This design was run with a modified .lib file in place of the original IHP SG13G2 PDK's. Gate delays, capacitances and power were changed (see the excerpt below), so these are not the results of the original IHP SG13G2. The PDK's .lef, .gds and wire RC files are unchanged.

==> config.mk <==
export PLATFORM = ihp-sg13g2
export DESIGN_NAME = solar_track_ctrl
export DESIGN_NICKNAME = d
export VERILOG_FILES = /design/src/rtl/servo_pkg.sv /design/src/rtl/ldr_compare.sv /design/src/rtl/solar_track_ctrl.sv
export SDC_FILE = /design/constraint.sdc
export NUM_CORES = 1
export LEC_CHECK = 0
export ABC_CLOCK_PERIOD_IN_PS = 4100
export BUFFER_PORTS_ARGS = -buffer_cell sg13g2_buf_2
export CORE_MARGIN = 17
export CORE_UTILIZATION = 59
export DETAILED_ROUTE_END_ITERATION = 6
export GPL_TIMING_DRIVEN = 0
export HOLD_SLACK_MARGIN = 0.1
export LIB_FILES = /design/modified/sg13g2_stdcell_typ_1p20V_25C.lib
export PLACE_DENSITY = 0.78
export SLEW_MARGIN = 0
export SYNTH_ARGS = -nofsm -noshare
export SYNTH_HDL_FRONTEND = slang
export SYNTH_HIERARCHICAL = 1
export SYNTH_SLANG_ARGS = --single-unit
==> constraint.sdc <==
create_clock -name CLK -period 4.1 [get_ports CLK]
set_input_delay 1.23 -clock CLK [delete_from_list [all_inputs] [get_ports CLK]]
set_output_delay 1.23 -clock CLK [all_outputs]
set_load 0.02 [all_outputs]
==> src/rtl/servo_pkg.sv <==
// Shared encodings for the light-tracking servo path:
// direction code, controller state and sensor candidate.
package servo_pkg;

   localparam logic [1:0] DIR_STOP = 2'b00;
   localparam logic [1:0] DIR_A    = 2'b01;
   localparam logic [1:0] DIR_B    = 2'b10;

   typedef enum logic [2:0] {
      ST_IDLE,
      ST_MOVE_A,
      ST_MOVE_B,
      ST_SETTLE,
      ST_FAULT
   } state_e;

   typedef enum logic [1:0] {
      CAND_NONE = 2'd0,
      CAND_A    = 2'd1,
      CAND_B    = 2'd2
   } cand_e;

endpackage

==> src/rtl/ldr_compare.sv <==
// Signed A-B error with deadband classification.
// Purely combinational.
module ldr_compare
   import servo_pkg::*;
#(
   parameter int DATA_W = 12,
   parameter int DB_ON  = 64,
   parameter int DB_OFF = 16
) (
   input  logic [DATA_W-1:0] ldr_a_i,
   input  logic [DATA_W-1:0] ldr_b_i,
   output cand_e             cand_o,
   output logic              near_a_o,
   output logic              near_b_o
);

   localparam logic signed [DATA_W:0] ON_P  = (DATA_W+1)'(DB_ON);
   localparam logic signed [DATA_W:0] ON_N  = -ON_P;
   localparam logic signed [DATA_W:0] OFF_P = (DATA_W+1)'(DB_OFF);
   localparam logic signed [DATA_W:0] OFF_N = -OFF_P;

   logic signed [DATA_W:0] err;

   assign err = $signed({1'b0, ldr_a_i}) - $signed({1'b0, ldr_b_i});

   always_comb begin
      cand_o = CAND_NONE;
      if (err > ON_P) begin
         cand_o = CAND_A;
      end else if (err < ON_N) begin
         cand_o = CAND_B;
      end
   end

   // Reversal falls inside these too, so a swing past zero stops a move.
   assign near_a_o = (err <= OFF_P);
   assign near_b_o = (err >= OFF_N);

endmodule

==> src/rtl/solar_track_ctrl.sv <==
// Light-tracking move/settle controller feeding the servo PWM stage.
// Persistence-filtered start, hysteretic stop, end-stop and timeout.
module solar_track_ctrl
   import servo_pkg::*;
#(
   parameter int DATA_W     = 12,
   parameter int DB_ON      = 64,
   parameter int DB_OFF     = 16,
   parameter int CONFIRM_N  = 4,
   parameter int SETTLE_CYC = 20000,
   parameter int MOVE_MAX   = 2000000
) (
   input  logic              CLK,
   input  logic              RST,
   input  logic              ENABLE,
   input  logic              VALID,
   input  logic [DATA_W-1:0] LDR_A,
   input  logic [DATA_W-1:0] LDR_B,
   input  logic              LIM_A,
   input  logic              LIM_B,
   output logic [1:0]        DIR,
   output logic              EN,
   output logic              FAULT,
   output logic              BUSY
);

   localparam int CW = $clog2(CONFIRM_N + 1);
   localparam int SW = $clog2(SETTLE_CYC + 1);
   localparam int MW = $clog2(MOVE_MAX + 1);

   state_e          state_q;
   cand_e           prev_q;
   logic [CW-1:0]   conf_q;
   logic [CW-1:0]   conf_d;
   logic [SW-1:0]   set_q;
   logic [MW-1:0]   mv_q;
   logic [1:0]      dir_q;
   logic            en_q;
   logic            fault_q;
   logic            busy_q;
   cand_e           cand;
   logic            near_a;
   logic            near_b;
   logic            hit;
   logic            mv_end;
   logic            set_end;

   ldr_compare #(
      .DATA_W (DATA_W),
      .DB_ON  (DB_ON),
      .DB_OFF (DB_OFF)
   ) u_cmp (
      .ldr_a_i  (LDR_A),
      .ldr_b_i  (LDR_B),
      .cand_o   (cand),
      .near_a_o (near_a),
      .near_b_o (near_b)
   );

   always_comb begin
      conf_d = CW'(1);
      if (cand == prev_q) begin
         conf_d = conf_q + CW'(1);
      end
   end

   assign hit     = (conf_d == CW'(CONFIRM_N));
   assign mv_end  = (mv_q == MW'(MOVE_MAX - 1));
   assign set_end = (set_q == SW'(SETTLE_CYC - 1));

   always_ff @(posedge CLK or posedge RST) begin
      if (RST) begin
         state_q <= ST_IDLE;
         prev_q  <= CAND_NONE;
         conf_q  <= '0;
         set_q   <= '0;
         mv_q    <= '0;
         dir_q   <= DIR_STOP;
         en_q    <= 1'b0;
         fault_q <= 1'b0;
         busy_q  <= 1'b0;
      end else begin
         en_q <= ENABLE;
         if (!ENABLE) begin
            state_q <= ST_IDLE;
            prev_q  <= CAND_NONE;
            conf_q  <= '0;
            set_q   <= '0;
            mv_q    <= '0;
            dir_q   <= DIR_STOP;
            fault_q <= 1'b0;
            busy_q  <= 1'b0;
         end else begin
            unique case (state_q)
               ST_IDLE: begin
                  if (VALID) begin
                     prev_q <= cand;
                     if (cand == CAND_NONE) begin
                        conf_q <= '0;
                     end else if (!hit) begin
                        conf_q <= conf_d;
                     end else if (cand == CAND_A && !LIM_A) begin
                        state_q <= ST_MOVE_A;
                        dir_q   <= DIR_A;
                        busy_q  <= 1'b1;
                        mv_q    <= '0;
                        conf_q  <= '0;
                        prev_q  <= CAND_NONE;
                     end else if (cand == CAND_B && !LIM_B) begin
                        state_q <= ST_MOVE_B;
                        dir_q   <= DIR_B;
                        busy_q  <= 1'b1;
                        mv_q    <= '0;
                        conf_q  <= '0;
                        prev_q  <= CAND_NONE;
                     end else begin
                        // Blocked by end-stop: retry on every further sample.
                        conf_q <= CW'(CONFIRM_N - 1);
                     end
                  end
               end
               ST_MOVE_A, ST_MOVE_B: begin
                  if ((state_q == ST_MOVE_A) ? LIM_A : LIM_B) begin
                     state_q <= ST_SETTLE;
                     dir_q   <= DIR_STOP;
                     set_q   <= '0;
                  end else if (mv_end) begin
                     state_q <= ST_FAULT;
                     dir_q   <= DIR_STOP;
                     busy_q  <= 1'b0;
                     fault_q <= 1'b1;
                     en_q    <= 1'b0;
                  end else if (VALID &&
                               ((state_q == ST_MOVE_A) ? near_a : near_b)) begin
                     state_q <= ST_SETTLE;
                     dir_q   <= DIR_STOP;
                     set_q   <= '0;
                  end else begin
                     mv_q <= mv_q + MW'(1);
                  end
               end
               ST_SETTLE: begin
                  if (set_end) begin
                     state_q <= ST_IDLE;
                     busy_q  <= 1'b0;
                     set_q   <= '0;
                     conf_q  <= '0;
                     prev_q  <= CAND_NONE;
                  end else begin
                     set_q <= set_q + SW'(1);
                  end
               end
               ST_FAULT: begin
                  en_q <= 1'b0;
               end
               default: begin
                  state_q <= ST_IDLE;
                  dir_q   <= DIR_STOP;
                  busy_q  <= 1'b0;
               end
            endcase
         end
      end
   end

   assign DIR   = dir_q;
   assign EN    = en_q;
   assign FAULT = fault_q;
   assign BUSY  = busy_q;

endmodule

==> ihp-sg13g2_excerpts/config.mk <==
# Some lines of ihp-sg13g2/config.mk
# A value set with ?= is a default, which the design's own settings replace.
export DONT_USE_CELLS += \
sg13g2_lgcp_1 \
sg13g2_sighold \
sg13g2_slgcp_1 \
sg13g2_dfrbp_2
export CORE_MARGIN ?= 17.5
export PLACE_DENSITY ?= 0.65
export MIN_ROUTING_LAYER    ?= Metal2
export MAX_ROUTING_LAYER    ?= Metal5
==> ihp-sg13g2_excerpts/tech.lef <==
# Some lines of ihp-sg13g2/lef/sg13g2_tech.lef
LAYER Metal2
  TYPE ROUTING ;
  DIRECTION VERTICAL ;
  PITCH 0.48 ;
  WIDTH 0.20 ;
END Metal2
LAYER Metal3
  TYPE ROUTING ;
  DIRECTION HORIZONTAL ;
  PITCH 0.42 ;
  WIDTH 0.20 ;
END Metal3
LAYER Metal4
  TYPE ROUTING ;
  DIRECTION VERTICAL ;
  PITCH 0.48 ;
  WIDTH 0.20 ;
END Metal4
LAYER Metal5
  TYPE ROUTING ;
  DIRECTION HORIZONTAL ;
  PITCH 0.42 ;
  WIDTH 0.20 ;
END Metal5
# Some lines of ihp-sg13g2/lef/sg13g2_stdcell.lef
SITE CoreSite
  CLASS CORE ;
  SIZE 0.48 BY 3.78 ;
END CoreSite
==> ihp-sg13g2_excerpts/setRC.tcl <==
# Some lines of ihp-sg13g2/setRC.tcl
# kohm/um and pF/um, for estimates until the routed wires are extracted.
set_layer_rc -layer Metal2 -resistance 2.53519E-03 -capacitance 1.69121E-04
set_layer_rc -layer Metal3 -resistance 1.54329E-03 -capacitance 1.82832E-04
set_layer_rc -layer Metal4 -resistance 6.31424E-04 -capacitance 1.66454E-04
set_layer_rc -layer Metal5 -resistance 6.84051E-04 -capacitance 8.57431E-05
set_wire_rc -signal -resistance 2.07259E-03 -capacitance 1.73072E-04
set_wire_rc -clock -resistance 2.48603E-03 -capacitance 1.44812E-04
==> ihp-sg13g2_excerpts/modified/cells.lib <==
/* modified .lib (not the original values) */
/* Excerpt of the modified library that the flow read. It holds, for a selection of cell families,
   the type with the most instances after synthesis of the first run. It also covers part of the
   worst setup path after synthesis of the first run. Delay tables are given for some arcs of that
   path, cut to the rows and columns near its slews and loads. Of an arc's conditions, only those
   that set its delay on the path are kept. Further tables are examples, with their first few index
   points only. Other cells, attributes and tables are omitted. */
/* /design/modified/sg13g2_stdcell_typ_1p20V_25C.lib (modified) */
library (sg13g2_stdcell_typ_1p20V_25C) {
  delay_model : table_lookup;
  capacitive_load_unit (1,pf);
  leakage_power_unit : "1pW";
  time_unit : "1ns";
  voltage_unit : "1V";
  input_threshold_pct_fall : 50;
  input_threshold_pct_rise : 50;
  nom_voltage : 1.2;
  output_threshold_pct_fall : 50;
  output_threshold_pct_rise : 50;
  slew_lower_threshold_pct_fall : 20;
  slew_lower_threshold_pct_rise : 20;
  slew_upper_threshold_pct_fall : 80;
  slew_upper_threshold_pct_rise : 80;
  power_lut_template (POWER_7x7ds1) {
    variable_1 : input_transition_time;
    variable_2 : total_output_net_capacitance;
  }
  lu_table_template (TIMING_DELAY_7x7ds1) {
    variable_1 : input_net_transition;
    variable_2 : total_output_net_capacitance;
  }
  power_lut_template (passive_POWER_7x1ds1) {
    variable_1 : input_transition_time;
  }
  cell (sg13g2_a21o_1) {
    area : 12.7008;
    pin (X) {
      direction : "output";
      function : "((A1*A2)+B1)";
      timing () {
        related_pin : "B1";
        timing_sense : positive_unate;
        timing_type : combinational;
        when : "(A1 * !A2)";
        cell_fall (TIMING_DELAY_7x7ds1) {
          index_1 ("0.0186, 0.0966");
          index_2 ("0.001, 0.0234");
          values ( \
            "0.0504785, 0.0866617", \
            "0.068628, 0.10502" \
          );
        }
      }
    }
    pin (A1) {
      direction : "input";
      capacitance : 0.00220124;
    }
    pin (A2) {
      direction : "input";
      capacitance : 0.00227395;
    }
    pin (B1) {
      direction : "input";
      capacitance : 0.00213162;
    }
  }
  cell (sg13g2_a21oi_1) {
    area : 9.072;
    cell_leakage_power : 264.442;
    pin (Y) {
      direction : "output";
      function : "!((A1*A2)+B1)";
    }
    pin (A1) {
      direction : "input";
      capacitance : 0.00244128;
    }
    pin (A2) {
      direction : "input";
      capacitance : 0.00247009;
    }
    pin (B1) {
      direction : "input";
      capacitance : 0.00233141;
    }
  }
  cell (sg13g2_a221oi_1) {
    area : 14.5152;
    pin (Y) {
      direction : "output";
      function : "!((A1*A2)+(B1*B2)+C1)";
      timing () {
        related_pin : "B1";
        timing_sense : negative_unate;
        timing_type : combinational;
        when : "(A1 * !A2 * B2 * !C1)";
        cell_rise (TIMING_DELAY_7x7ds1) {
          index_1 ("0.0186, 0.0966");
          index_2 ("0.001, 0.0234");
          values ( \
            "0.0534439, 0.16589", \
            "0.0683788, 0.182532" \
          );
        }
      }
    }
    pin (A1) {
      direction : "input";
      capacitance : 0.00240291;
    }
    pin (A2) {
      direction : "input";
      capacitance : 0.002432;
    }
    pin (B1) {
      direction : "input";
      capacitance : 0.00236887;
    }
    pin (B2) {
      direction : "input";
      capacitance : 0.00244668;
    }
    pin (C1) {
      direction : "input";
      capacitance : 0.00231328;
    }
  }
  cell (sg13g2_and2_1) {
    area : 9.072;
    cell_leakage_power : 313.751;
    pin (X) {
      direction : "output";
      function : "(A*B)";
      timing () {
        related_pin : "A";
        timing_sense : positive_unate;
        timing_type : combinational;
        cell_rise (TIMING_DELAY_7x7ds1) {
          index_1 ("0.0186, 0.0966, 0.174");
          index_2 ("0.001, 0.0234");
          values ( \
            "0.0358006, 0.0729443", \
            "0.0531831, 0.0908523", \
            "0.0645899, 0.102705" \
          );
        }
      }
    }
    pin (A) {
      direction : "input";
      capacitance : 0.00241543;
    }
    pin (B) {
      direction : "input";
      capacitance : 0.00240931;
    }
  }
  cell (sg13g2_buf_1) {
    area : 7.2576;
    cell_leakage_power : 244.904;
    pin (X) {
      direction : "output";
      function : "A";
      timing () {
        related_pin : "A";
        timing_sense : positive_unate;
        timing_type : combinational;
        cell_rise (TIMING_DELAY_7x7ds1) {
          index_1 ("0.0186, 0.0966, 0.174");
          index_2 ("0.001, 0.0234");
          values ( \
            "0.0263415, 0.061117", \
            "0.0439764, 0.0790908", \
            "0.0550076, 0.0905129" \
          );
        }
      }
    }
    pin (A) {
      direction : "input";
      capacitance : 0.00181071;
    }
  }
  cell (sg13g2_dfrbpq_1) {
    area : 48.9888;
    cell_leakage_power : 1230.34;
    pin (Q) {
      direction : "output";
      function : "IQ";
      timing () {
        related_pin : "CLK";
        timing_sense : non_unate;
        timing_type : rising_edge;
        cell_rise (TIMING_DELAY_7x7ds1) {
          index_1 ("0.0186, 0.0966");
          index_2 ("0.001, 0.0234");
          values ( \
            "0.0984766, 0.13958", \
            "0.122146, 0.163612" \
          );
        }
      }
    }
    pin (CLK) {
      direction : "input";
      capacitance : 0.00191108;
      internal_power () {
        rise_power (passive_POWER_7x1ds1) {
          index_1 ("0.0186, 0.0966, 0.174");
          values ( \
            "0.00961072, 0.00927463, 0.0092976" \
          );
        }
      }
    }
    pin (D) {
      direction : "input";
      capacitance : 0.000979538;
    }
    pin (RESET_B) {
      direction : "input";
      capacitance : 0.0035098;
    }
    ff (IQ,IQN) {
      clear : "RESET_B'";
      clocked_on : "CLK";
      next_state : "D";
    }
  }
  cell (sg13g2_inv_1) {
    area : 5.4432;
    cell_leakage_power : 103.325;
    pin (Y) {
      direction : "output";
      function : "!(A)";
      timing () {
        related_pin : "A";
        timing_sense : negative_unate;
        timing_type : combinational;
        cell_rise (TIMING_DELAY_7x7ds1) {
          index_1 ("0.0186, 0.0966");
          index_2 ("0.001, 0.0234");
          values ( \
            "0.0211816, 0.0874438", \
            "0.0410284, 0.1312" \
          );
        }
      }
    }
    pin (A) {
      direction : "input";
      capacitance : 0.00237998;
    }
  }
  cell (sg13g2_mux2_1) {
    area : 18.144;
    cell_leakage_power : 625.701;
    pin (X) {
      direction : "output";
      function : "(!S*A0)+(S*A1)";
      timing () {
        related_pin : "S";
        timing_sense : negative_unate;
        timing_type : combinational;
        when : "(A0 * !A1)";
        cell_fall (TIMING_DELAY_7x7ds1) {
          index_1 ("0.0966, 0.174");
          index_2 ("0.001, 0.0234, 0.039");
          values ( \
            "0.108355, 0.149938, 0.172775", \
            "0.121758, 0.163266, 0.186197" \
          );
        }
      }
    }
    pin (A0) {
      direction : "input";
      capacitance : 0.00186297;
    }
    pin (A1) {
      direction : "input";
      capacitance : 0.00193269;
    }
    pin (S) {
      direction : "input";
      capacitance : 0.00338371;
    }
  }
  cell (sg13g2_nand2_1) {
    area : 7.2576;
    cell_leakage_power : 155.992;
    pin (Y) {
      direction : "output";
      function : "!(A*B)";
      timing () {
        related_pin : "A";
        timing_sense : negative_unate;
        timing_type : combinational;
        cell_rise (TIMING_DELAY_7x7ds1) {
          index_1 ("0.0186, 0.0966");
          index_2 ("0.001, 0.0234");
          values ( \
            "0.013858, 0.0529848", \
            "0.0266604, 0.0790029" \
          );
        }
      }
      internal_power () {
        related_pin : "B";
        rise_power (POWER_7x7ds1) {
          index_1 ("0.0186, 0.0966, 0.174");
          index_2 ("0.001, 0.0234, 0.039");
          values ( \
            "0.00140025, 0.00150616, 0.00148844", \
            "0.00129074, 0.00140844, 0.00141217", \
            "0.00137425, 0.00136417, 0.00139081" \
          );
        }
      }
    }
    pin (A) {
      direction : "input";
      capacitance : 0.00251076;
    }
    pin (B) {
      direction : "input";
      capacitance : 0.00259096;
    }
  }
  cell (sg13g2_nor2_1) {
    area : 7.2576;
    cell_leakage_power : 165.018;
    pin (Y) {
      direction : "output";
      function : "!(A+B)";
    }
    pin (A) {
      direction : "input";
      capacitance : 0.00307109;
    }
    pin (B) {
      direction : "input";
      capacitance : 0.00294825;
    }
  }
  cell (sg13g2_nor4_1) {
    area : 10.8864;
    pin (Y) {
      direction : "output";
      function : "!(A+B+C+D)";
      timing () {
        related_pin : "A";
        timing_sense : negative_unate;
        timing_type : combinational;
        cell_rise (TIMING_DELAY_7x7ds1) {
          index_1 ("0.0186, 0.0966, 0.174");
          index_2 ("0.001, 0.0234");
          values ( \
            "0.100807, 0.332864", \
            "0.12281, 0.355546", \
            "0.13747, 0.372344" \
          );
        }
      }
    }
    pin (A) {
      direction : "input";
      capacitance : 0.00301662;
    }
    pin (B) {
      direction : "input";
      capacitance : 0.00303303;
    }
    pin (C) {
      direction : "input";
      capacitance : 0.00300205;
    }
    pin (D) {
      direction : "input";
      capacitance : 0.00286092;
    }
  }
  cell (sg13g2_o21ai_1) {
    area : 9.072;
    cell_leakage_power : 248.214;
    pin (Y) {
      direction : "output";
      function : "!((A1+A2)*B1)";
      timing () {
        related_pin : "A1";
        timing_sense : negative_unate;
        timing_type : combinational;
        cell_rise (TIMING_DELAY_7x7ds1) {
          index_1 ("0.0186, 0.0966, 0.174");
          index_2 ("0.001, 0.0234");
          values ( \
            "0.0501311, 0.16772", \
            "0.0715112, 0.192024", \
            "0.085413, 0.212824" \
          );
        }
      }
      internal_power () {
        related_pin : "B1";
        rise_power (POWER_7x7ds1) {
          index_1 ("0.0186, 0.0966");
          index_2 ("0.001, 0.0234, 0.039");
          values ( \
            "0.00170888, 0.00222709, 0.0022194", \
            "0.00155412, 0.00198893, 0.00202825" \
          );
        }
      }
    }
    pin (A1) {
      direction : "input";
      capacitance : 0.00266352;
    }
    pin (A2) {
      direction : "input";
      capacitance : 0.00263907;
    }
    pin (B1) {
      direction : "input";
      capacitance : 0.00253561;
    }
  }
  cell (sg13g2_or3_1) {
    area : 12.7008;
    cell_leakage_power : 307.246;
    pin (X) {
      direction : "output";
      function : "(A+B+C)";
      timing () {
        related_pin : "B";
        timing_sense : positive_unate;
        timing_type : combinational;
        cell_fall (TIMING_DELAY_7x7ds1) {
          index_1 ("0.0186, 0.0966, 0.174");
          index_2 ("0.001, 0.0234, 0.039");
          values ( \
            "0.103767, 0.164506, 0.195156", \
            "0.12658, 0.187537, 0.218517", \
            "0.143507, 0.205745, 0.236929" \
          );
        }
      }
    }
    pin (A) {
      direction : "input";
      capacitance : 0.00191973;
    }
    pin (B) {
      direction : "input";
      capacitance : 0.00187045;
    }
    pin (C) {
      direction : "input";
      capacitance : 0.00177828;
    }
  }
  cell (sg13g2_xnor2_1) {
    area : 14.5152;
    cell_leakage_power : 467.441;
    pin (Y) {
      direction : "output";
      function : "!(A^B)";
    }
    pin (A) {
      direction : "input";
      capacitance : 0.00545314;
    }
    pin (B) {
      direction : "input";
      capacitance : 0.00493566;
    }
  }
  cell (sg13g2_xor2_1) {
    area : 14.5152;
    pin (X) {
      direction : "output";
      function : "(A^B)";
      timing () {
        related_pin : "A";
        timing_sense : positive_unate;
        timing_type : combinational;
        when : "!B";
        cell_fall (TIMING_DELAY_7x7ds1) {
          index_1 ("0.0186, 0.0966, 0.174");
          index_2 ("0.001, 0.0234");
          values ( \
            "0.0701255, 0.119352", \
            "0.0932656, 0.143303", \
            "0.108818, 0.160242" \
          );
        }
      }
    }
    pin (A) {
      direction : "input";
      capacitance : 0.00557291;
    }
    pin (B) {
      direction : "input";
      capacitance : 0.00498154;
    }
  }
}
The following results are with the modified .lib, not the original.
# The excerpt's cells in the synthesized netlist of the first run
synth_cells_by_type:
  columns: ["lib_cell", "count", "total_area_um2"]
  rows:
  - ["o21ai_1", 68, 616.9]
  - ["nand2_1", 54, 391.9]
  - ["dfrbpq_1", 49, 2400.5]
  - ["nor2_1", 42, 304.8]
  - ["a21oi_1", 32, 290.3]
  - ["and2_1", 27, 244.9]
  - ["inv_1", 23, 125.2]
  - ["a21o_1", 18, 228.6]
  - ["nor4_1", 13, 141.5]
  - ["buf_1", 11, 79.8]
  - ["a221oi_1", 10, 145.2]
  - ["mux2_1", 8, 145.2]
  - ["xnor2_1", 8, 116.1]
  - ["xor2_1", 6, 87.1]
  - ["or3_1", 6, 76.2]
  - ["other types (19)", 164, 1726.9]
  - ["total", 539, 7121.1]

# Slew, load and delay along the worst setup path after synthesis of the first run
# Ideal clock, no wire load.
synth_path_start:
  kind: "input to register"
  port_arrival_ns: 1.2300
synth_path_arcs:
  columns: ["lib_cell", "arc", "edges", "input_transition_ns", "load_pF", "cell_delay_ns", "t_out_ns"]
  rows:
  - ["nor2b_2", "B_N->Y", "fall->fall", 0.0000, 0.0074, 0.0605, 1.2905]
  - ["a221oi_1", "B2->Y", "fall->rise", 0.0252, 0.0116, 0.1143, 1.4049]
  - ["o21ai_1", "A2->Y", "rise->fall", 0.1188, 0.0098, 0.0823, 1.4871]
  - ["a221oi_1", "B1->Y", "fall->rise", 0.0602, 0.0098, 0.1061, 1.5932]
  - ["a221oi_1", "A2->Y", "rise->fall", 0.1069, 0.0052, 0.0623, 1.6555]
  - ["o21ai_1", "A1->Y", "fall->rise", 0.0476, 0.0143, 0.1285, 1.7840]
  - ["mux2_1", "S->X", "rise->fall", 0.1318, 0.0025, 0.1172, 1.9012]
  - ["a22oi_1", "A2->Y", "fall->rise", 0.0214, 0.0047, 0.0471, 1.9483]
  - ["a21oi_1", "A2->Y", "rise->fall", 0.0457, 0.0156, 0.0657, 2.0140]
  - ["xor2_1", "A->X", "fall->fall", 0.0610, 0.0106, 0.1041, 2.1181]
  - ["or3_1", "B->X", "fall->fall", 0.0690, 0.0050, 0.1293, 2.2474]
  - ["nor4_1", "A->Y", "fall->rise", 0.0326, 0.0077, 0.1741, 2.4215]
  - ["nor3_1", "C->Y", "rise->fall", 0.1654, 0.0103, 0.0838, 2.5052]
  - ["a21o_1", "B1->X", "fall->fall", 0.0586, 0.0022, 0.0618, 2.5670]
  - ["a21o_1", "A2->X", "fall->fall", 0.0145, 0.0010, 0.0554, 2.6224]
synth_path_end:
  arrival_ns: 2.6224
  required_time_ns: 4.0276
  setup_slack_ns: 1.4052

The following results are with the modified .lib, not the original.
==> metrics, run 1 <==
final hold viol count 0; Slew @ Worst Pin 0.3136 ns; Synth Flop Type dfrbpq_1; fin. max-slew vios 0; Sequential Power Share between 50% and 60%; CTS root buffer buf_4; largest net degree at the start of global routing 9; max-fanout violation count 0; crit path from LDR_B[0]; H-tree lvl count 3; top cells by instance count after synthesis 68 x o21ai_1, 54 x nand2_1, 49 x dfrbpq_1; max_cap viols 0; CP Capture Type register; # diodes 0; total congestion overflow 0; crit-path cells buf_2 > nor2b_2 > a221oi_1 > o21ai_1 > a221oi_1 > a221oi_1 > o21ai_1 > mux2_1 > a22oi_1 > a21oi_1 > xor2_1 > or3_1 > nor4_1 > a21oi_2 > buf_2 > buf_1 > o21ai_1 > o21ai_1; DP HPWL between 10,000 and 15,000 um; port bufs 30; Leak roughly 420 nW; first-pass GRT wire length approximately 24,000 um; Max Freq 322.2 MHz; power per cell area 157.4 nW/um2; # nets final approximately 630; clock transition at the registers of the reported paths 0.02 ns; TritonCTS clock tree done; CTS Buf Count 9; status finished, final reports clean; most common cell in the netlist o21ai_1; register area share after synthesis between 30% and 40%; First-pass DRT Iterations 4; fraction of layout cells with a size suffix above 1 between 10% and 20%; Die X about 140 um; Worst Path Arrival roughly 3.1 ns; worst-path maximum fanout 8; r2r startpoint mv_q[0]$_DFFE_PP0P_; Hold Path Class reg -> reg; cell count after synthesis between 500 and 600; n_taps 0; Initial Utilization between 60% and 70%; Int Pwr roughly 0.00086 W; # DRC 0; total wire length roughly 14,000 um; worst hold start conf_q[2]$_DFFE_PP0P_; Clock power frac between 15 and 20%; Die Area ~21,000 um2; clk sinks 49; clock skew ~0.0030 ns; Net Sw Frac around 30%; synth top area cells dfrbpq_1 34%, o21ai_1 8.7%, nand2_1 5.5%, nand3_1 4.7%, nor2_1 4.3%; top routing layer in use Metal4; Vias/cell around 7; R2R Setup Slk roughly 3.0 ns; total track usage 9.668%; boundary pin count 35; Final Cycle Share around three quarters; top cell type's share of synthesized area between 30 and 40%; setup bufs post-CTS 0; initial antenna violation count 0; Startpoint Class input port; Routed Metal4 length 699 um; site row count 28; later-pin clock latency in the skew report roughly 0.11 ns; #FFs+latches synth between 40 and 50; Clock Path Buffers 2; syn nets about 570; Metal2 WL 7564 um; hold buffers post-CTS 0; Yosys top cell by area dfrbpq_1; DR WL Metal3 between 5000 and 6000 um; Syn Std Cell Area 7122 um2; post-synth cell types 34; Slew HR between 80% and 90%; RSZ-0062 raised after global routing no; final worst slack between 0.9 and 1 ns; Placement Setup Slack 0.8830 ns; most frequent CP cell o21ai_1; Gate power share roughly 33%; Die H roughly 140 um; max incr delay on CP around 0.23 ns; WP data required ~4.1 ns; Layout area overhead 8.688%; syn_area_per_cell 13.21 um2; Final Wtd Congestion around 0.5; Fin Setup TNS 0 ns; sw power between 0.0003 and 0.0004 W; Setup Viol. Count Final 0; Max VDD drop about 2.6 mV; average wire per standard cell about 23 um; vias between 4,000 and 5,000; Synth Warn # 4; vias in the first global route about 4,000; final antenna-violating net count 0; final core utilization around two thirds; final worst path period need roughly 3.1 ns; core area around 12,000 um2; crit path kind in -> reg; initial DRC count 318; PostCTS Resize Cnt 0; Crit-path slowest cell nor4_1
cells by family after synthesis:
kind of cell / after synthesis / synth area share, %
compound gates: 139 / 19.72
xor+xnor: 14 / 2.854
buf+inv: 43 / 4.917
flops: 49 / 33.71
mux: 8 / 2.038
simple gates: 286 / 36.77
sequential cells by signal, indices dropped and copies added (netlist names):
| signal | cells |
|---|---|
| EN | 1 |
| conf_q | 3 |
| set_q | 15 |
| FAULT | 1 |
| mv_q | 21 |
| BUSY | 1 |
| DIR | 2 |
| state_q | 3 |
| prev_q | 2 |
worst paths after layout:
path,endpoint,cells after the start
max in group asynchronous,conf_q[2]$_DFFE_PP0P_,6
max,mv_q[9]$_DFFE_PP0P_,18
min reg2reg,conf_q[2]$_DFFE_PP0P_,1
max reg2reg,mv_q[9]$_DFFE_PP0P_,8
min in group asynchronous,mv_q[12]$_DFFE_PP0P_,4
min,conf_q[2]$_DFFE_PP0P_,1
cells in the final DEF, fill, tap and decap left out, drive strengths merged, types with 14 or more instances in the layout:
cell type | netlist | final
a21o | 18 | 18
nand4 | 17 | 17
nor2b | 20 | 20
nand2b | 25 | 25
o21ai | 68 | 68
and2 | 27 | 27
a21oi | 33 | 33
nand3 | 37 | 37
dfrbpq | 49 | 49
buf | 20 | 87
nor2 | 42 | 42
nor3 | 16 | 16
nor4 | 14 | 14
nand2 | 54 | 54
inv | 23 | 23
area by class of cell:
cell class	count	area [um2]
multi-input cells	447	4371
fillers	617	3843
flip-flops and latches	49	2400
repair buffers	51	424.6
plain buffers	20	225.0
clock buffers	16	194.1
inverters	23	125.2
power by group through the flow:
stage                     clock network (W)  logic, W  registers, W
final                              0.000184  0.000399      0.000635
after detailed placement                  0  0.000393      0.000639
after global routing               0.000204  0.000446      0.000639
after floorplan                           0  0.000270      0.000639
after global placement                    0  0.000362      0.000637
after CTS                          0.000187  0.000394      0.000635
worst max-delay path: cells and delay by family:
kind | cells | cell delay, ns
compound gates | 10 | 1.07
xor+xnor | 1 | 0.12
buf+inv | 3 | 0.16
mux | 1 | 0.13
simple gates | 3 | 0.44
routing by layer:
layer   GRT usage [%]  vias up
Metal1              -     2089
Metal5              0        -
Metal2          25.22     1870
Metal3          14.59      174
Metal4        0.09048        0
per-stage QoR:
stage | instance area [um2] | hold WS, ns | cells | power [W]
2_1_floorplan | 7122 | 0.1576 | 539 | 0.0009085
3_3_place_gp | 7394 | 0.1669 | 569 | 0.0009990
3_5_place_dp | 7546 | 0.1690 | 590 | 0.001032
4_1_cts | 7740 | 0.1726 | 606 | 0.001217
5_1_grt | 7740 | 0.1810 | 606 | 0.001289
6_report | 7740 | 0.1727 | 606 | 0.001218
Note: power is estimated with default switching activity, not from simulation.
==> run 2, diff against run 1 <==
Settings changed: ABC_CLOCK_PERIOD_IN_PS 4100 to 2820, CORE_UTILIZATION 59 to 55, PLACE_DENSITY 0.78 to 0.76.
Clock period 4.1 ns to 2.82 ns, I/O delays scaled along.
The following results are with the modified .lib, not the original.
==> run 2 against run 1 <==
Against the previous run:
- highest routed layer unchanged
- total power grew 46%
- final cell count grew 0.17%
- utilization shrank 4.3 points
- largest cell class unchanged
- sequential cell count is the same
- cell area grew 0.26%
- critical path depth grew 1
==> metrics, run 2 (synthesis results as in run 1) <==
initial antenna violation count 0 (unchanged); First-pass DRT Iterations 5 (was 4); port bufs 30 (unchanged); CP top delay family compound AO/OA/AOI/OAI gates (unchanged); max-fanout violation count 0 (unchanged); status finished, final reports clean (unchanged); Final Cycle Share roughly nine tenths; instance area after placement 7546 um2 (unchanged); Leak 473.1 nW (was 418.9 nW); RSZ-0062 raised after global routing no (unchanged); final antenna-violating net count 0 (unchanged); TritonCTS clock tree done (unchanged); Layout area overhead 8.968% (was 8.688%); DR WL Metal3 6195 um (was 5904 um); WP data required 2.86 ns (was 4.14 ns); n_taps 0 (unchanged); largest net degree at the start of global routing 9 (unchanged); Die Area 21,840 um2 (was 20,700 um2); Final Wtd Congestion 0.4824 (was 0.4999); clock transition at the registers of the reported paths 0.02 ns (about the same); CTS root buffer buf_4 (unchanged); Max Freq about 390 MHz; Initial Utilization 57.35% (was 61.48%); final hold viol count 0 (unchanged); max incr delay on CP 0.16 ns (was 0.23 ns); Slew HR 89.94% (was 87.49%); total track usage 9.083% (was 9.668%); average wire per standard cell 23.43 um (was 23.38 um); final worst path period need around 2.6 ns; worst r2r path cells 8 (unchanged); R2R Setup Slk 1.70 ns (was 2.98 ns); total congestion overflow 0 (unchanged); clk sinks 49 (unchanged); total wire length 14,220 um (was 14,170 um); # diodes 0 (unchanged); Die H 147.8 um (was 143.9 um); crit-path cells buf_2 > nor2b_2 > a221oi_1 > o21ai_1 > a221oi_1 > a221oi_1 > o21ai_1 > buf_2 > mux2_1 > a22oi_1 > a21oi_1 > xor2_1 > or3_1 > nor4_2 > a21oi_2 > buf_2 > buf_1 > o21ai_1 > o21ai_1 (was buf_2 > nor2b_2 > a221oi_1 > o21ai_1 > a221oi_1 > a221oi_1 > o21ai_1 > mux2_1 > a22oi_1 > a21oi_1 > xor2_1 > or3_1 > nor4_1 > a21oi_2 > buf_2 > buf_1 > o21ai_1 > o21ai_1); most frequent CP cell o21ai_1 (unchanged); Slew @ Worst Pin 0.2522 ns (was 0.3136 ns); power per cell area 229.6 nW/um2 (was 157.4 nW/um2); Biggest register mv_q (unchanged); fin cells 607 (was 606); most frequent cells in the layout 68 x o21ai_1, 54 x nand2_1, 49 x dfrbpq_1, 42 x nor2_1, 42 x buf_2 (was 68 x o21ai_1, 54 x nand2_1, 49 x dfrbpq_1, 42 x nor2_1, 41 x buf_2); fraction of layout cells with a size suffix above 1 10.54% (was 10.23%); Worst path depth 19 (was 18); Routed Metal4 length 567 um (was 699 um); vias 4,170 (was 4,133); max_cap viols 0 (unchanged); Setup Viol. Count Final 0 (unchanged); Clock Path Buffers 2 (unchanged); H-tree lvl count 3 (unchanged); hold path depth 2 (was 1); Metal2 WL 7461 um (was 7564 um); Startpoint Class input port (unchanged); Die X 147.8 um (was 143.9 um); CTS Buf Count 9 (unchanged); design area 7760 um2 (was 7740 um2); Filler Cells Inserted 700 (was 617); most common cell after layout, fill and taps aside o21ai_1 (unchanged); Worst Path Arrival 2.59 ns (was 3.14 ns); first-pass GRT wire length 23,880 um (was 23,520 um); Hold Path Class reg -> reg (unchanged); clock skew 0.005396 ns (was 0.002966 ns); vias in the first global route 4,050 (was 4,041); Vias/cell 6.870 (was 6.820); worst-path maximum fanout 8 (unchanged); later-pin clock latency in the skew report 0.11 ns (about the same); top routing layer in use Metal4 (unchanged); core area 12,420 um2 (was 11,580 um2); dpl cells 590 (unchanged); site row count 29 (was 28); number of flip-flops in the largest register 21 (unchanged); crit path kind in -> reg (unchanged); # nets final 632 (was 631); DP HPWL 11,140 um (was 11,230 um); boundary pin count 35 (unchanged); largest registers mv_q x21, set_q x15 (unchanged); Fin Setup TNS 0 ns (unchanged); CP Capture Type register (unchanged); Crit path buffers/inverters 4 (was 3); Max VDD drop 5.319 mV (was 2.593 mV); fin. max-slew vios 0 (unchanged); # DRC 0 (unchanged); initial DRC count 253 (was 318); Crit-path slowest cell a221oi_1 (was nor4_1)
[run 2: cell types whose count changed in the layout (fill, tap and decap cells not counted), sizes merged]
cell,before,now
buf,87,88
[run 2: final timing paths]
| kind | from | to |
|---|---|---|
| max | LDR_B[0] | mv_q[5]$_DFFE_PP0P_ |
| min | FAULT$_DFFE_PP0P_ | FAULT$_DFFE_PP0P_ |
| max reg2reg | mv_q[0]$_DFFE_PP0P_ | mv_q[5]$_DFFE_PP0P_ |
| min reg2reg | FAULT$_DFFE_PP0P_ | FAULT$_DFFE_PP0P_ |
| max in group asynchronous | RST | conf_q[1]$_DFFE_PP0P_ |
| min in group asynchronous | RST | set_q[9]$_DFFE_PP0P_ |
[run 2: through the flow]
| step | hold WS, ns | setup WS (ns) | power [W] | utilization [%] |
|---|---|---|---|---|
| detailed placement | 0.1673 | 0.02171 | 0.001501 | 60.77 |
| finish | 0.1703 | 0.2652 | 0.001781 | 62.49 |
| global placement | 0.1676 | 0.1346 | 0.001454 | 59.54 |
| CTS | 0.1721 | 0.1281 | 0.001776 | 62.33 |
| floorplan | 0.1576 | 0.5092 | 0.001321 | - |
| global route | 0.1868 | 0.08914 | 0.001890 | 62.49 |
[run 2: final cells by class]
type / instances / area [um2] / share of cell area, %
multi-input cells: 447 / 4382 / 56.46
plain buffers: 20 / 225.0 / 2.899
inverters: 23 / 125.2 / 1.613
flip-flops and latches: 49 / 2400 / 30.93
clock buffers: 16 / 194.1 / 2.502
repair buffers: 52 / 433.6 / 5.588
[run 2: power by group]
part | switching [W] | internal (W) | total (W)
combinational | 0.000372 | 0.000213 | 0.000586
clock | 0.000135 | 0.000137 | 0.000273
sequential | 0.0000266 | 0.000896 | 0.000923
total | 0.000534 | 0.00125 | 0.00178
[run 2: worst register-to-register path, stage delays in order (launching register included)]
cell and delay [ns]:
dfrbpq_1 0.15, nand4_1 0.17, nor4_2 0.17, nand4_1 0.19
a21oi_2 0.13, buf_2 0.07, buf_1 0.08, o21ai_1 0.07
o21ai_1 0.03
[run 2: repair_timing]
action	in CTS	in global routing
hold buffers	0	0
setup buffers	0	1
hold endpoints to repair	0	0
resized for setup	0	1
endpoints found under the setup margin	0	10
[run 2: routing by layer]
layer / vias up / track usage [%]
Metal5: - / 0
Metal4: 0 / 0.2740
Metal3: 136 / 13.95
Metal2: 1940 / 23.20
Metal1: 2094 / -
==> run 3, diff against run 2 <==
Settings changed: CORE_UTILIZATION 55 to 56, PLACE_DENSITY 0.76 to 0.77, SYNTH_HIERARCHICAL 1 to default.
The following results are with the modified .lib, not the original.
==> run 3 against run 2 <==
Against the previous run:
- fmax rose by 20%
- critical path depth fell by 5
- synthesized cell count rose by 9.5%
- cell area rose by 3.3%
- critical path type unchanged
==> metrics, run 3 <==
TritonCTS clock tree done (unchanged); most frequent cells in the layout 66 x o21ai_1, 57 x nor2_1, 51 x buf_1, 51 x nand2_1, 49 x dfrbpq_1 (was 68 x o21ai_1, 54 x nand2_1, 49 x dfrbpq_1, 42 x nor2_1, 42 x buf_2); CP Capture Type register (unchanged); Startpoint Class input port (unchanged); dpl cells 640 (was 590); vias in the first global route 4,109 (was 4,050); largest registers mv_q x21, set_q x15 (unchanged); Synth Flop Type dfrbpq_1 (unchanged); synth top area cells dfrbpq_1 32%, o21ai_1 8.1%, nor2_1 5.6%, a21oi_1 5.4%, nand2_1 5.0% (was dfrbpq_1 34%, o21ai_1 8.7%, nand2_1 5.5%, nand3_1 4.7%, nor2_1 4.3%); reg2reg end state_q[1]$_DFFE_PP0P_ (was mv_q[5]$_DFFE_PP0P_); crit path from LDR_B[10] (was LDR_B[0]); fin. max-slew vios 0 (unchanged); cell count after synthesis 590 (was 539); Slew HR 88.49% (was 89.94%); total wire length 14,180 um (was 14,220 um); power per cell area 223.5 nW/um2 (was 229.6 nW/um2); syn nets 620 (was 569); Worst Path Arrival 2.16 ns (was 2.59 ns); largest net degree at the start of global routing 9 (unchanged); grt Metal4 use 0.3714% (was 0.2740%); # nets final 681 (was 632); final hold viol count 0 (unchanged); first-pass GRT wire length 23,520 um (was 23,880 um); Setup Viol. Count Final 0 (unchanged); most common cell in the netlist o21ai_1 (unchanged); DP HPWL 11,290 um (was 11,140 um); Final Wtd Congestion 0.5186 (was 0.4824); CTS Buf Count 9 (unchanged); clk sinks 49 (unchanged); Die X 149.0 um (was 147.8 um); Slew @ Worst Pin 0.2887 ns (was 0.2522 ns); Syn Std Cell Area 7408 um2 (was 7122 um2); Max Freq 469.9 MHz (was 391.4 MHz); Die Area 22,210 um2 (was 21,840 um2); site row count 29 (unchanged); average wire per standard cell 21.62 um (was 23.43 um); Worst Setup EP set_q[3]$_DFFE_PP0P_ (was mv_q[5]$_DFFE_PP0P_); Fin Setup TNS 0 ns (unchanged); setup bufs post-CTS 0 (unchanged); core area 12,580 um2 (was 12,420 um2); Synth Warn # 1 (was 4); # DRC 0 (unchanged); Yosys top cell by area dfrbpq_1 (unchanged); Vias/cell 6.569 (was 6.870); Initial Utilization 58.91% (was 57.35%); final worst path period need 2.128 ns (was 2.555 ns); PostCTS Resize Cnt 0 (unchanged); hold buffers post-CTS 0 (unchanged); R2R Setup Slk 1.44 ns (was 1.70 ns); H-tree lvl count 3 (unchanged); final antenna-violating net count 0 (unchanged); later-pin clock latency in the skew report 0.11 ns (about the same); Biggest register mv_q (unchanged); most frequent CP cell o21ai_1 (unchanged); RSZ-0062 raised after global routing no (unchanged); r2r startpoint mv_q[15]$_DFFE_PP0P_ (was mv_q[0]$_DFFE_PP0P_); Layout area overhead 8.205% (was 8.968%); total track usage 8.826% (was 9.083%); Metal2 usage 23.38% (was 23.20%); worst r2r path cells 13 (was 8); status finished, final reports clean (unchanged); vias 4,309 (was 4,170); post-synth cell types 32 (was 34); #FFs+latches synth 49 (unchanged); port bufs 28 (was 30); worst-path maximum fanout 8 (unchanged); Metal3 usage 12.78% (was 13.95%); register area share after synthesis 32.41% (was 33.71%); WP data required 2.85 ns (was 2.86 ns); clock transition at the registers of the reported paths 0.02 ns (about the same); CTS root buffer buf_4 (unchanged); Clock Path Buffers 2 (unchanged); fraction of layout cells with a size suffix above 1 10.06% (was 10.54%); worst hold start FAULT$_DFFE_PP0P_ (unchanged); max_cap viols 0 (unchanged); Max VDD drop 3.109 mV (was 5.319 mV); Top Usage Layer GRT Metal2 (unchanged); total congestion overflow 0 (unchanged); Leak 470.9 nW (was 473.1 nW); initial antenna violation count 0 (unchanged); clock skew 0.003211 ns (was 0.005396 ns); max incr delay on CP 0.27 ns (was 0.16 ns); First-pass DRT Iterations 4 (was 5); Crit-path slowest cell nor4_1 (was a221oi_1); initial DRC count 371 (was 253); Final Cycle Share 75.46% (was 90.60%); fin cells 656 (was 607); # diodes 0 (unchanged); boundary pin count 35 (unchanged); top cell type's share of synthesized area 32.41% (was 33.71%); top cells by instance count after synthesis 66 x o21ai_1, 57 x nor2_1, 51 x nand2_1 (was 68 x o21ai_1, 54 x nand2_1, 49 x dfrbpq_1); number of flip-flops in the largest register 21 (unchanged); crit path kind in -> reg (unchanged); Filler Cells Inserted 703 (was 700); n_taps 0 (unchanged); syn_area_per_cell 12.56 um2 (was 13.21 um2); max-fanout violation count 0 (unchanged); Hold Path Class reg -> reg (unchanged); most common cell after layout, fill and taps aside o21ai_1 (unchanged); Die H 149.0 um (was 147.8 um); crit-path cells buf_2 > xor2_1 > nor4_1 > nor3_1 > a221oi_1 > o21ai_1 > or4_1 > a221oi_1 > o21ai_1 > buf_2 > buf_4 > buf_1 > o21ai_1 > o21ai_1 (was buf_2 > nor2b_2 > a221oi_1 > o21ai_1 > a221oi_1 > a221oi_1 > o21ai_1 > buf_2 > mux2_1 > a22oi_1 > a21oi_1 > xor2_1 > or3_1 > nor4_2 > a21oi_2 > buf_2 > buf_1 > o21ai_1 > o21ai_1)
-- run 3: changes by cell type after synthesis, sizes merged, moves of 6 or more --
cell    before  now
mux2         8    0
and3         3   10
nand3       37   25
nor2        42   58
inv         23   44
a21oi       33   44
nand3b      12    4
or4          0    6
a22oi       10   26
buf         20   44
-- run 3: report_power, final --
group | switching [W] | total (W) | internal (W)
sequential | 0.0000142 | 0.000885 | 0.000871
combinational | 0.000390 | 0.000643 | 0.000252
clock | 0.000126 | 0.000263 | 0.000137
-- run 3: layer usage --
metal   up-vias  part of all wire, %  wire length, um
Metal5        -                 0.12               17
Metal4        2                  5.9              833
Metal3      178                   40             5720
Metal2     1921                   54             7611
Metal1     2208                    -                -
-- run 3: worst min-delay path by stage --
stage / to / depth (start not counted)
floorplan: mv_q[12]$_DFFE_PP0P_ / 2
global placement: mv_q[12]$_DFFE_PP0P_ / 2
detailed placement: FAULT$_DFFE_PP0P_ / 2
CTS: FAULT$_DFFE_PP0P_ / 2
global route: mv_q[12]$_DFFE_PP0P_ / 2
finish: FAULT$_DFFE_PP0P_ / 2
-- run 3: area by class of cell --
| class | count | area (um2) | share of cell area (%) |
|---|---|---|---|
| Multi-Input combinational cell | 453 | 4347 | 54.23 |
| Sequential cell | 49 | 2400 | 29.95 |
| Buffer | 44 | 420.9 | 5.251 |
| Timing Repair Buffer | 50 | 413.7 | 5.161 |
| Inverter | 44 | 239.5 | 2.988 |
| Clock buffer | 16 | 194.1 | 2.422 |
-- run 3: kinds of logic after synthesis --
| kind of cell | Yosys count | synth area share [%] |
|---|---|---|
| and+or+nand+nor | 279 | 34.37 |
| DFF | 49 | 32.41 |
| xor gates and xnor gates | 11 | 2.156 |
| buffers and inverters | 88 | 8.916 |
| AOI/OAI and AO/OA | 163 | 22.15 |
-- run 3: worst max-delay path: cells and delay by family --
family / cells / cell delay, ns
and+or+nand+nor: 3 / 0.52
xor gates and xnor gates: 1 / 0.11
AOI/OAI and AO/OA: 6 / 0.47
buffers and inverters: 4 / 0.21
-- run 3: metrics by stage --
stage	hold WS [ns]	area (um2)	setup WS, ns	power (W)	util, %
after floorplan	0.1600	7408	0.9156	0.001341	-
after global placement	0.1700	7662	0.7117	0.001475	60.93
after detailed placement	0.1749	7822	0.5935	0.001524	62.20
after CTS	0.1802	8016	0.7010	0.001795	63.74
after global routing	0.1925	8016	0.5446	0.001909	63.74
final	0.1755	8016	0.6920	0.001792	63.74
